<file path="src/rtl/debug_tx_framer_if.sv">
// Handshake bundle between the debug Tx framer, its word source and the UART transmitter.
// master = framer side, slave = source/Tx/requester side.
interface debug_tx_framer_if #(
  parameter int ADDR_W = 6
);
  logic              send;
  logic              busy;
  logic              done;
  logic [ADDR_W-1:0] word_addr;
  logic [31:0]       word_data;
  logic [7:0]        tx_dato_in;
  logic              tx_start;
  logic              tx_done;

  modport master (
    input  send, word_data, tx_done,
    output busy, done, word_addr, tx_dato_in, tx_start
  );

  modport slave (
    output send, word_data, tx_done,
    input  busy, done, word_addr, tx_dato_in, tx_start
  );
endinterface

</file>
<file path="src/rtl/debug_tx_framer.sv">
// Debug-link Tx framer: HEADER, length, N_WORDS words LSB-first, XOR checksum,
// paced by the UART tx_start/tx_done handshake.
module debug_tx_framer #(
  parameter int         N_WORDS = 4,
  parameter int         ADDR_W  = 6,
  parameter logic [7:0] HEADER  = 8'hA5
) (
  input  logic         clk,
  input  logic         reset,
  debug_tx_framer_if.master bus
);

  typedef enum logic [2:0] {IDLE, FETCH, LATCH, LOAD, WAIT, DONE} state_t;
  typedef enum logic [1:0] {PH_HDR, PH_LEN, PH_PAY, PH_CSUM} phase_t;

  localparam logic [ADDR_W-1:0] LAST_WORD = ADDR_W'(N_WORDS - 1);
  localparam logic [7:0]        LEN_BYTE  = 8'(N_WORDS * 4);

  state_t            state_reg, state_next;
  phase_t            phase_reg, phase_next;
  logic [7:0]        byte_q_reg, byte_q_next;
  logic [31:0]       word_sr_reg, word_sr_next;
  logic [1:0]        byte_cnt_reg, byte_cnt_next;
  logic [ADDR_W-1:0] word_cnt_reg, word_cnt_next;
  logic [7:0]        csum_reg, csum_next;
  logic [7:0]        dato_reg, dato_next;
  logic              start_reg, start_next;
  logic              busy_reg, busy_next;
  logic              done_reg, done_next;
  logic              tx_done_prev_reg;
  logic              tx_rise;

  assign tx_rise = bus.tx_done & ~tx_done_prev_reg;

  always_comb begin
    state_next    = state_reg;
    phase_next    = phase_reg;
    byte_q_next   = byte_q_reg;
    word_sr_next  = word_sr_reg;
    byte_cnt_next = byte_cnt_reg;
    word_cnt_next = word_cnt_reg;
    csum_next     = csum_reg;
    dato_next     = dato_reg;
    start_next    = 1'b0;
    busy_next     = busy_reg;
    done_next     = 1'b0;

    case (state_reg)
      IDLE: begin
        if (bus.send) begin
          state_next    = LOAD;
          phase_next    = PH_HDR;
          byte_q_next   = HEADER;
          byte_cnt_next = 2'd0;
          word_cnt_next = '0;
          csum_next     = 8'h00;
          busy_next     = 1'b1;
        end
      end
      FETCH: state_next = LATCH;
      LATCH: begin
        word_sr_next  = bus.word_data;
        byte_cnt_next = 2'd0;
        state_next    = LOAD;
      end
      LOAD: begin
        // Payload bytes come straight from the bottom of the shift register.
        if (phase_reg == PH_PAY) begin
          dato_next = word_sr_reg[7:0];
          csum_next = csum_reg ^ word_sr_reg[7:0];
        end else begin
          dato_next = byte_q_reg;
        end
        start_next = 1'b1;
        state_next = WAIT;
      end
      WAIT: begin
        if (tx_rise) begin
          case (phase_reg)
            PH_HDR: begin
              byte_q_next = LEN_BYTE;
              phase_next  = PH_LEN;
              state_next  = LOAD;
            end
            PH_LEN: begin
              phase_next = PH_PAY;
              state_next = FETCH;
            end
            PH_PAY: begin
              if (byte_cnt_reg != 2'd3) begin
                byte_cnt_next = byte_cnt_reg + 2'd1;
                word_sr_next  = {8'h00, word_sr_reg[31:8]};
                state_next    = LOAD;
              end else if (word_cnt_reg == LAST_WORD) begin
                byte_q_next = csum_reg;
                phase_next  = PH_CSUM;
                state_next  = LOAD;
              end else begin
                word_cnt_next = word_cnt_reg + 1'b1;
                state_next    = FETCH;
              end
            end
            default: begin
              done_next  = 1'b1;
              busy_next  = 1'b0;
              state_next = DONE;
            end
          endcase
        end
      end
      DONE: state_next = IDLE;
      default: state_next = IDLE;
    endcase
  end

  always_ff @(posedge clk) begin
    if (reset) begin
      state_reg        <= IDLE;
      phase_reg        <= PH_HDR;
      byte_q_reg       <= 8'h00;
      word_sr_reg      <= 32'h0;
      byte_cnt_reg     <= 2'd0;
      word_cnt_reg     <= '0;
      csum_reg         <= 8'h00;
      dato_reg         <= 8'h00;
      start_reg        <= 1'b0;
      busy_reg         <= 1'b0;
      done_reg         <= 1'b0;
      tx_done_prev_reg <= 1'b0;
    end else begin
      state_reg        <= state_next;
      phase_reg        <= phase_next;
      byte_q_reg       <= byte_q_next;
      word_sr_reg      <= word_sr_next;
      byte_cnt_reg     <= byte_cnt_next;
      word_cnt_reg     <= word_cnt_next;
      csum_reg         <= csum_next;
      dato_reg         <= dato_next;
      start_reg        <= start_next;
      busy_reg         <= busy_next;
      done_reg         <= done_next;
      tx_done_prev_reg <= bus.tx_done;
    end
  end

  assign bus.word_addr  = word_cnt_reg;
  assign bus.tx_dato_in = dato_reg;
  assign bus.tx_start   = start_reg;
  assign bus.busy       = busy_reg;
  assign bus.done       = done_reg;

endmodule

</file>
<file path="src/flat_wrapper.sv">
// flat-port wrapper written by rule: the top's interface ports become plain ports
module debug_tx_framer_flat 
#(
  parameter int         N_WORDS = 4,
  parameter int         ADDR_W  = 6,
  parameter logic [7:0] HEADER  = 8'hA5
)
  (clk, reset, bus_send, bus_word_data, bus_tx_done, bus_busy, bus_done, bus_word_addr, bus_tx_dato_in, bus_tx_start);
  debug_tx_framer_if #(.ADDR_W(ADDR_W)) bus_i ();
  input  logic clk;
  input  logic reset;
  input wire logic [$bits(bus_i.send)-1:0] bus_send;
  input wire logic [$bits(bus_i.word_data)-1:0] bus_word_data;
  input wire logic [$bits(bus_i.tx_done)-1:0] bus_tx_done;
  output wire logic [$bits(bus_i.busy)-1:0] bus_busy;
  output wire logic [$bits(bus_i.done)-1:0] bus_done;
  output wire logic [$bits(bus_i.word_addr)-1:0] bus_word_addr;
  output wire logic [$bits(bus_i.tx_dato_in)-1:0] bus_tx_dato_in;
  output wire logic [$bits(bus_i.tx_start)-1:0] bus_tx_start;
  assign bus_i.send = bus_send;
  assign bus_i.word_data = bus_word_data;
  assign bus_i.tx_done = bus_tx_done;
  assign bus_busy = bus_i.busy;
  assign bus_done = bus_i.done;
  assign bus_word_addr = bus_i.word_addr;
  assign bus_tx_dato_in = bus_i.tx_dato_in;
  assign bus_tx_start = bus_i.tx_start;
  debug_tx_framer #(.N_WORDS(N_WORDS), .ADDR_W(ADDR_W), .HEADER(HEADER)) u_core (.clk(clk), .reset(reset), .bus(bus_i));
endmodule
</file>
<file path="config.mk">
export PLATFORM = asap7
export DESIGN_NAME = debug_tx_framer_flat
export DESIGN_NICKNAME = d
export VERILOG_FILES = /design/src/rtl/debug_tx_framer_if.sv /design/src/rtl/debug_tx_framer.sv /design/src/flat_wrapper.sv
export SDC_FILE = /design/constraint.sdc
export NUM_CORES = 1
export LEC_CHECK = 0
export BUFFER_PORTS_ARGS = -buffer_cell BUFx2_ASAP7_75t_R
export CAP_MARGIN = 5
export CORE_MARGIN = 0.75
export CORE_UTILIZATION = 59
export CORNER = TC
export CTS_CLUSTER_DIAMETER = 30
export DETAILED_ROUTE_END_ITERATION = 16
export PLACE_DENSITY = 0.82
export SETUP_SLACK_MARGIN = 5.0
export SLEW_MARGIN = 20
export SYNTH_ARGS = -nofsm -noshare
export SYNTH_HDL_FRONTEND = slang
export SYNTH_SLANG_ARGS = --single-unit
export TNS_END_PERCENT = 1
</file>
<file path="constraint.sdc">
# times in ps, capacitances in fF
create_clock -name clk -period 310 [get_ports clk]
set_clock_uncertainty 15 [all_clocks]
set_input_delay 15.5 -clock clk [delete_from_list [all_inputs] [get_ports clk]]
set_output_delay 15.5 -clock clk [all_outputs]
set_load 5 [all_outputs]
</file>
==> results of run 1 <==
## cells in the final DEF, fill, tap and decap left out, types with 6 or more instances in the layout
cell / instances
BUFx2: 140
DFFHQNx1: 72
INVx1: 42
OA211x2: 41
AO21x1: 40
NAND2x1: 35
NOR2x1: 35
AND2x2: 30
OA21x2: 18
AOI211x1: 9
BUFx3: 9
AO22x1: 8
XNOR2x2: 8
OR3x1: 6
AND3x1: 6
AND5x1: 6
BUFx6f: 6
## what timing repair did
item | CTS | global route
endpoints found under the hold margin | 49 | 3
hold buffers | 74 | 3
setup endpoints to repair | 0 | 20
gates resized for setup | 0 | 1
## Yosys cell counts, types with 8 or more instances
master / n / share of area, %
INVx1: 42 / 3.3
NAND2x1: 34 / 5.3
NOR2x1: 35 / 5.5
DFFHQNx1: 73 / 38
AND2x2: 30 / 4.7
AOI211x1: 9 / 2.8
XNOR2x2: 8 / 2.3
OA211x2: 41 / 8.6
OA21x2: 18 / 3.3
AO21x1: 40 / 6.3
AO22x1: 8 / 1.9
BUFx2: 14 / 1.8
## final cells by class
cell class,instances,share of cell area [%]
Multi-Input combinational cell,277,43.12
Sequential cell,73,31.78
Timing Repair Buffer,144,16.51
Tap cell,70,3.045
Inverter,43,2.828
Clock buffer,14,2.458
Clock inverter,2,0.2610
## worst reg2reg max path, stage delays in order (launching register included)
cell,delay [ps]
DFFHQNx2,82
NAND2x2,25
OR3x1,34
AO22x2,41
BUFx6f,35
NAND2x1,24
OA211x2,28
## power groups by stage
| stage | Sequential (uW) | Clock, uW | Combinational (uW) |
|---|---|---|---|
| finish | 343 | 198 | 172 |
| global route | 345 | 206 | 180 |
| CTS | 342 | 198 | 168 |
| detailed placement | 355 | 0 | 151 |
| global placement | 355 | 0 | 149 |
| floorplan | 352 | 0 | 145 |
## kinds of logic after synthesis
family,count (synthesis)
compound gates,136
xor+xnor,8
buf+inv,74
flops,73
simple gates,132
## through the flow
stage	worst slack, ps	instances
floorplan	30.33	423
global placement	20.10	529
detailed placement	14.96	529
CTS	13.88	619
global route	6.208	623
finish	14.15	623
## routing by layer
| layer | GRT usage [%] | vias up | routed length, microns |
|---|---|---|---|
| M7 | 0 | - | 0 |
| M6 | 0 | 0 | 0 |
| M5 | 3.557 | 0 | 36 |
| M4 | 2.230 | 49 | 92 |
| M3 | 24.01 | 237 | 578 |
| M2 | 24.30 | 2260 | 401 |
| M1 | - | 1709 | - |
## worst max path at each step
stage	slack, ps	depth (start not counted)	startpoint	endpoint
finish	14	6	u_core.state_reg[0]$_SDFFE_PP0P_	u_core.word_sr_reg[3]$_SDFFE_PP0P_
global route	6	7	u_core.state_reg[2]$_SDFFE_PP0P_	u_core.word_sr_reg[2]$_SDFFE_PP0P_
CTS	14	6	u_core.state_reg[0]$_SDFFE_PP0P_	u_core.word_sr_reg[2]$_SDFFE_PP0P_
detailed placement	15	6	u_core.state_reg[0]$_SDFFE_PP0P_	u_core.word_sr_reg[18]$_SDFFE_PP0P_
global placement	20	6	u_core.state_reg[0]$_SDFFE_PP0P_	u_core.word_sr_reg[3]$_SDFFE_PP0P_
floorplan	30	7	u_core.phase_reg[0]$_SDFFE_PP0P_	u_core.word_sr_reg[14]$_SDFFE_PP0P_
==> results.yml, run 1 <==
timing:
  period_needed_ps: 295.8
  drv_slew: 0
  max_freq_mhz: 3380
  max_slew_margin_pct: 47.74
  tns_ps: 0
  worstMarginPinSlew_ps: 167.2
  setup_violations: 0
  rsz0062_at_grt: "no"
  hold_viol_final: 0
  timing.hold.ws_ps: 3.445
  fin_crit_sh_pct: 95.43
worst_setup_path:
  crit_family: "flip-flops"
  path_class: "reg -> reg"
  crit_chain: "NAND2x2 > OR3x1 > AO22x2 > BUFx6f > NAND2x1 > OA211x2"
  r2r_end: "u_core.word_sr_reg[3]$_SDFFE_PP0P_"
  start_kind: "register"
  r2r_cells: 6
  r2r_setup_slack_ps: 14
  r2r_start: "u_core.state_reg[0]$_SDFFE_PP0P_"
  required_ps: 348
  cp.arrival_ps: 334
  cpPeakStageDelay_ps: 82
  crit_fanout: 25
  worst-path-buf-inv: 1
  slowest_stage: "DFFHQNx2"
  cp-end-kind: "register"
routing:
  drt-total-wl_mm: 1.109
  vias_per_cell: 6.830
  drt_iter0_drc: 139
  vias: 4255
  avgRoutedWirePerCell_microns: 1.780
  drtAntennaViolNets: 0
  drc: 0
  first_pass_iters: 4
synthesis:
  synth.net_count: 459
  synth_fa_ha_area_share_pct: 0
  ys_seq_elements: 73
  syn_inst: 423
  synth_comb_area_leader: "compound AO/OA/AOI/OAI gates"
  syn_area_sq_um: 55.78
  dominantRegCellSynth: "DFFHQNx1"
  async_flop_share_pct: 0
  synth-seq-area-share_pct: 38.16
  synth_xor_area_share_pct: 2.300
  synth_compound_area_share_pct: 27.84
  syn_avg_cell_area_sq_um: 0.1319
  yosysWarningCount: 1
  ys_types: 35
  synth_simple_gate_area_share_pct: 21.51
layout:
  design_area_sq_um: 67.02
  fill_cells: 420
  final_nets: 584
  largest_reg_flops: 32
  antenna_cells: 0
  drive_above_1_share_pct: 49.37
  finish.utilization_pct: 73.38
  ff_latch_area_sq_um: 21.30
  multi_input_area_sq_um: 28.90
  area_growth_syn_to_layout_pct: 20.15
die:
  die_h_microns: 11.22
  coreArea_sq_um: 91.34
  start_util_pct: 61.07
  die_w_microns: 11.22
  io_pins: 53
  die_area_sq_um: 126.0
  rows: 35
clock_network:
  cts_tree: "done"
  cts_htree_levels: 3
  cts_buffers: 9
  cts_root_buffer: "BUFx2"
  post-cts-setup-buffers: 0
  clk_pin_slew_worst_paths_ps: 37
  clockBufferDepth: 2
  clock_sinks: 73
  worstSkewPairLatency_ps: 65
pwr:
  power_uw: 713.3
  switching_share_pct: 29.28
  share_comb_of_total_power_pct: 24.2
  p_clk_share_pct: 27.7
  seqPwrFrac_pct: 48.1
  peakVddDrop_v: 0.004782
  power.switching_uw: 208.9
  p_int_uw: 504.3
  powerDensity_nw_per_um2: 10640
  p_leak_uw: 0.06085
global_routing:
  grt_max_degree: 27
  grt_pass1_wl_mm: 1.799
  first_global_vias: 4114
  grtUsageTotal_pct: 11.19
  overflow: 0
min_path:
  hold_path.startpoint: "reset"
  min_to: "u_core.byte_cnt_reg[0]$_SDFFE_PP0P_"
  hold_depth: 4
  hp-class: "in -> reg"
placed_design:
  placed_cell_area_sq_um: 59.49
  hpwl_microns: 687.9
  port_buffers: 52
  gp_congestion: 0.5522
run_status:
  status: "finished clean"
flow_run:
  max_cap_viol_count: 0
(Power assumes the default switching activity.)
==> inputs of run 2 (changes only) <==
==> constraint.sdc (replaced) <==
# times in ps, capacitances in fF
create_clock -name clk -period 310 [get_ports clk]
set_clock_uncertainty 15 [all_clocks]
set_input_delay 31 -clock clk [delete_from_list [all_inputs] [get_ports clk]]
set_output_delay 31 -clock clk [all_outputs]
set_load 5 [all_outputs]
==> run 2 against run 1 <==
Compared with the run above: count of clock-buffer cells in the layout down 2; flip-flop and latch count unchanged; combinational power is 6% lower; global-route usage is 1.4 points lower.
==> results.yml, run 2 (same netlist as run 1, synthesis figures left out) <==
timing:
  drv_slew: 0
  fin_crit_sh_pct: 94.92
  max_slew_margin_pct: 69.70
  rsz0062_at_grt: "no"
  max_freq_mhz: 3398
  setup_violations: 0
  period_needed_ps: 294.3
  worstMarginPinSlew_ps: 96.97
  tns_ps: 0
  hold_viol_final: 0
layout:
  area_growth_syn_to_layout_pct: 15.32
  antenna_cells: 0
  final_nets: 552
  finalNonFillerCells: 590
  largest_reg_flops: 32
  final_cell_mix: "BUFx2, DFFHQNx1, INVx1, OA211x2, AO21x1"
  drive_above_1_share_pct: 46.35
  design_area_sq_um: 64.33
  mostFrequentLayoutCell: "BUFx2"
  fill_cells: 448
worst_setup_path:
  required_ps: 359
  start_kind: "register"
  worst-path-buf-inv: 1
  path_class: "reg -> reg"
  crit_chain: "NAND2x2 > OR2x2 > BUFx6f > NOR2x1 > AO21x1 > OA211x2"
  cp-end-kind: "register"
  cp.arrival_ps: 343
  cpPeakStageDelay_ps: 81
  slowest_stage: "DFFHQNx2"
  crit_fanout: 19
  crit_family: "simple AND/OR/NAND/NOR gates"
routing:
  first_pass_iters: 5
  drtAntennaViolNets: 0
  drt-total-wl_microns: 975
  avgRoutedWirePerCell_microns: 1.653
  drt_iter0_drc: 99
  vias_per_cell: 6.719
  drc: 0
  vias: 3964
clock_network:
  cts_htree_levels: 3
  post-cts-setup-buffers: 0
  cts_buffers: 9
  cts_root_buffer: "BUFx2"
  clock_sinks: 73
  worstSkewPairLatency_ps: 66
  clockBufferDepth: 2
  clk_pin_slew_worst_paths_ps: 35
  cts_tree: "done"
die:
  die_w_microns: 11.22
  io_pins: 53
  die_h_microns: 11.22
  coreArea_sq_um: 91.34
  die_area_sq_um: 126.0
  rows: 35
  start_util_pct: 61.07
placed_design:
  numPlacedInstances: 530
  port_buffers: 52
  hpwl_microns: 680.8
  gp_congestion: 0.5515
  placed_cell_area_sq_um: 59.52
global_routing:
  grt_pass1_wl_mm: 1.598
  overflow: 0
  first_global_vias: 3779
  grtUsageTotal_pct: 9.816
  grt_max_degree: 26
pwr:
  peakVddDrop_v: 0.004457
  powerDensity_nw_per_um2: 10520
  p_leak_uw: 0.05804
  power_uw: 676.9
run_status:
  status: "finished clean"
flow_run:
  max_cap_viol_count: 0
min_path:
  hp-class: "in -> reg"
run 2: changes by cell type in the layout (fill, tap and decap cells not counted), sizes merged:
| cell | delta |
|---|---|
| INV | +1 |
| BUF | -33 |
| NAND2 | -1 |
run 2: worst register-to-register path: cells and delay by family (launching register included):
family,cells,stage delay [ps]
AND/OR/NAND/NOR,3,104
flip-flops,1,81
AO/OA/AOI/OAI,2,56
buffers and inverters,1,37
run 2: report_power, final:
group	total [uW]	internal, uW	switching [uW]
Sequential	343	320	22.4
Clock	173	74.1	98.6
Combinational	162	80.1	81.5
run 2: stage by stage:
step / setup slack, ps / hold WS [ps] / util, %
after floorplan: 30.33 / 23.04 / -
after global placement: 20.56 / 41.94 / 65.16
after detailed placement: 17.34 / 41.98 / 65.16
after CTS: 13.03 / 0.4246 / 70.33
after global routing: 8.701 / 3.949 / 70.42
final: 15.74 / 6.396 / 70.42
run 2: final cells by class:
| type | count | area [sq um] | share of cell area, % |
|---|---|---|---|
| Timing Repair Buffer | 113 | 8.763 | 13.62 |
| Inverter | 43 | 1.895 | 2.947 |
| Clock inverter | 3 | 0.2479 | 0.3853 |
| Multi-Input combinational cell | 276 | 28.81 | 44.79 |
| Tap cell | 70 | 2.041 | 3.173 |
| Sequential cell | 73 | 21.30 | 33.11 |
| Clock buffer | 12 | 1.268 | 1.972 |
run 2: final timing paths:
| path | from | endpoint | slack, ps | cells after the start |
|---|---|---|---|---|
| hold reg to reg | u_core.bus.tx_dato_in[5]$_SDFFE_PP0P_ | u_core.bus.tx_dato_in[5]$_SDFFE_PP0P_ | 41 | 1 |
| setup / recovery | u_core.state_reg[0]$_SDFFE_PP0P_ | u_core.word_sr_reg[11]$_SDFFE_PP0P_ | 16 | 6 |
| setup reg to reg | u_core.state_reg[0]$_SDFFE_PP0P_ | u_core.word_sr_reg[11]$_SDFFE_PP0P_ | 16 | 6 |
| hold / removal | reset | u_core.state_reg[1]$_SDFFE_PP0P_ | 6 | 4 |
run 2: repair_timing:
item / CTS / global route
setup endpoints to repair: 0 / 11
gates resized for setup: 0 / 1
hold endpoints to repair: 36 / 1
hold buffers: 44 / 1
run 2: metal layers:
layer	track usage [%]	up-vias	wire length, microns
M3	20.50	188	493
M5	2.315	0	24
M2	22.09	2095	388
M6	0	0	0
M7	0	-	0
M4	2.650	38	68
M1	-	1643	-
==> inputs of run 3 (changes only) <==
==> constraint.sdc (replaced) <==
# times in ps, capacitances in fF
create_clock -name clk -period 310 [get_ports clk]
set_clock_uncertainty 15 [all_clocks]
set_input_delay 62 -clock clk [delete_from_list [all_inputs] [get_ports clk]]
set_output_delay 62 -clock clk [all_outputs]
set_load 5 [all_outputs]
==> run 3 against run 2 <==
Compared with the run above: power down 2.0%; largest cell class unchanged; critical path type unchanged; largest power group unchanged; die area stayed put; global-route usage hardly changed.
==> results.yml, run 3 (same netlist as run 1, synthesis figures left out) <==
timing:
  max_freq_mhz: 3350
  drv_slew: 0
  max_slew_margin_pct: 68.97
  period_needed_ps: 298.5
  rsz0062_at_grt: "no"
  worstMarginPinSlew_ps: 99.29
  tns_ps: 0
  hold_viol_final: 0
  fin_crit_sh_pct: 96.29
  setup_violations: 0
worst_setup_path:
  crit_family: "simple AND/OR/NAND/NOR gates"
  crit_fanout: 45
  path_class: "reg -> reg"
  cp.arrival_ps: 336
  crit_chain: "NAND2x2 > NOR2x2 > AO22x2 > BUFx10 > NAND2x1 > OA211x2"
  cp-end-kind: "register"
  worst-path-buf-inv: 1
  required_ps: 347
  start_kind: "register"
  cpPeakStageDelay_ps: 72
  slowest_stage: "DFFHQNx1"
placed_design:
  port_buffers: 52
  placed_cell_area_sq_um: 59.43
  gp_congestion: 0.5371
  hpwl_microns: 692.3
die:
  die_area_sq_um: 126.0
  io_pins: 53
  die_h_microns: 11.22
  coreArea_sq_um: 91.34
  start_util_pct: 61.07
  die_w_microns: 11.22
  rows: 35
layout:
  final_nets: 508
  drive_above_1_share_pct: 41.39
  area_growth_syn_to_layout_pct: 9.436
  largest_reg_flops: 32
  design_area_sq_um: 61.05
  fill_cells: 469
  mostFrequentLayoutCell: "DFFHQNx1"
  antenna_cells: 0
  final_cell_mix: "DFFHQNx1, BUFx2, INVx1, OA211x2, AO21x1"
clock_network:
  cts_tree: "done"
  clock_sinks: 73
  clockBufferDepth: 2
  cts_buffers: 9
  clk_pin_slew_worst_paths_ps: 37
  cts_root_buffer: "BUFx2"
  cts_htree_levels: 3
  worstSkewPairLatency_ps: 65
run_status:
  status: "finished clean"
routing:
  drt_iter0_drc: 89
  vias_per_cell: 6.973
  drc: 0
  drtAntennaViolNets: 0
  drt-total-wl_microns: 976
  avgRoutedWirePerCell_microns: 1.788
  vias: 3807
  first_pass_iters: 4
pwr:
  p_leak_uw: 0.05462
  powerDensity_nw_per_um2: 10870
  peakVddDrop_v: 0.003715
flow_run:
  max_cap_viol_count: 0
min_path:
  hp-class: "in -> reg"
global_routing:
  grt_max_degree: 46
  overflow: 0
  first_global_vias: 3680
  grtUsageTotal_pct: 9.813
  grt_pass1_wl_mm: 1.609
==> run 3: layout make-up <==
type                    instances  area (sq um)  area share [%]
repair buffers                 69         5.555           9.100
multi-input cells             276         28.81           47.19
inverters                      43         1.895           3.105
clock buffers                  12         1.181           1.935
flip-flops and latches         73         21.30           34.89
clock inverters                 3        0.2624          0.4299
well taps                      70         2.041           3.344
==> run 3: worst reg2reg max path, delay by kind of cell, from the launching register on <==
kind / cells / stage delay (ps)
buffers and inverters: 1 / 33
flip-flops: 1 / 72
AO/OA/AOI/OAI: 2 / 65
AND/OR/NAND/NOR: 3 / 101
==> run 3: what timing repair did <==
item                                    in CTS  in global routing
setup buffers                                0                  1
hold endpoints to repair                     1                  0
resized for setup                            0                  1
hold buffers                                 1                  0
endpoints found under the setup margin       0                 23
==> run 3: metal layers <==
| layer | global-route usage (%) | routed length, microns |
|---|---|---|
| M7 | 0 | 0 |
| M6 | 0 | 0 |
| M5 | 3.255 | 34 |
| M4 | 1.939 | 67 |
| M3 | 20.33 | 495 |
| M2 | 22.11 | 378 |
==> run 3: through the flow <==
stage / total power, uW / hold slack [ps] / cells / setup WS, ps / util, %
4_1_cts: 662.4 / 6.528 / 545 / 7.447 / 66.72
6_report: 663.5 / 6.517 / 546 / 11.52 / 66.83
3_5_place_dp: 506.6 / 42.75 / 529 / 9.447 / 65.06
3_3_place_gp: 503.7 / 43.03 / 529 / 14.35 / 65.06
2_1_floorplan: 496.6 / 41.38 / 423 / 30.33 / -
5_1_grt: 682.1 / 3.641 / 546 / 3.899 / 66.83
==> run 3: worst paths after layout <==
check / from / end / slack, ps / cells after the start
setup / recovery: u_core.state_reg[1]$_SDFFE_PP0P_ / u_core.word_sr_reg[1]$_SDFFE_PP0P_ / 12 / 6
hold / removal: reset / u_core.byte_cnt_reg[0]$_SDFFE_PP0P_ / 7 / 2
setup reg to reg: u_core.state_reg[1]$_SDFFE_PP0P_ / u_core.word_sr_reg[1]$_SDFFE_PP0P_ / 12 / 6
hold reg to reg: u_core.bus.tx_dato_in[2]$_SDFFE_PP0P_ / u_core.bus.tx_dato_in[2]$_SDFFE_PP0P_ / 42 / 1
==> run 3: power by group <==
part | total (uW) | switching, uW | internal [uW]
registers | 342 | 22.2 | 320
logic | 153 | 79.3 | 74.1
clock network | 168 | 101 | 66.8
total | 663 | 203 | 461
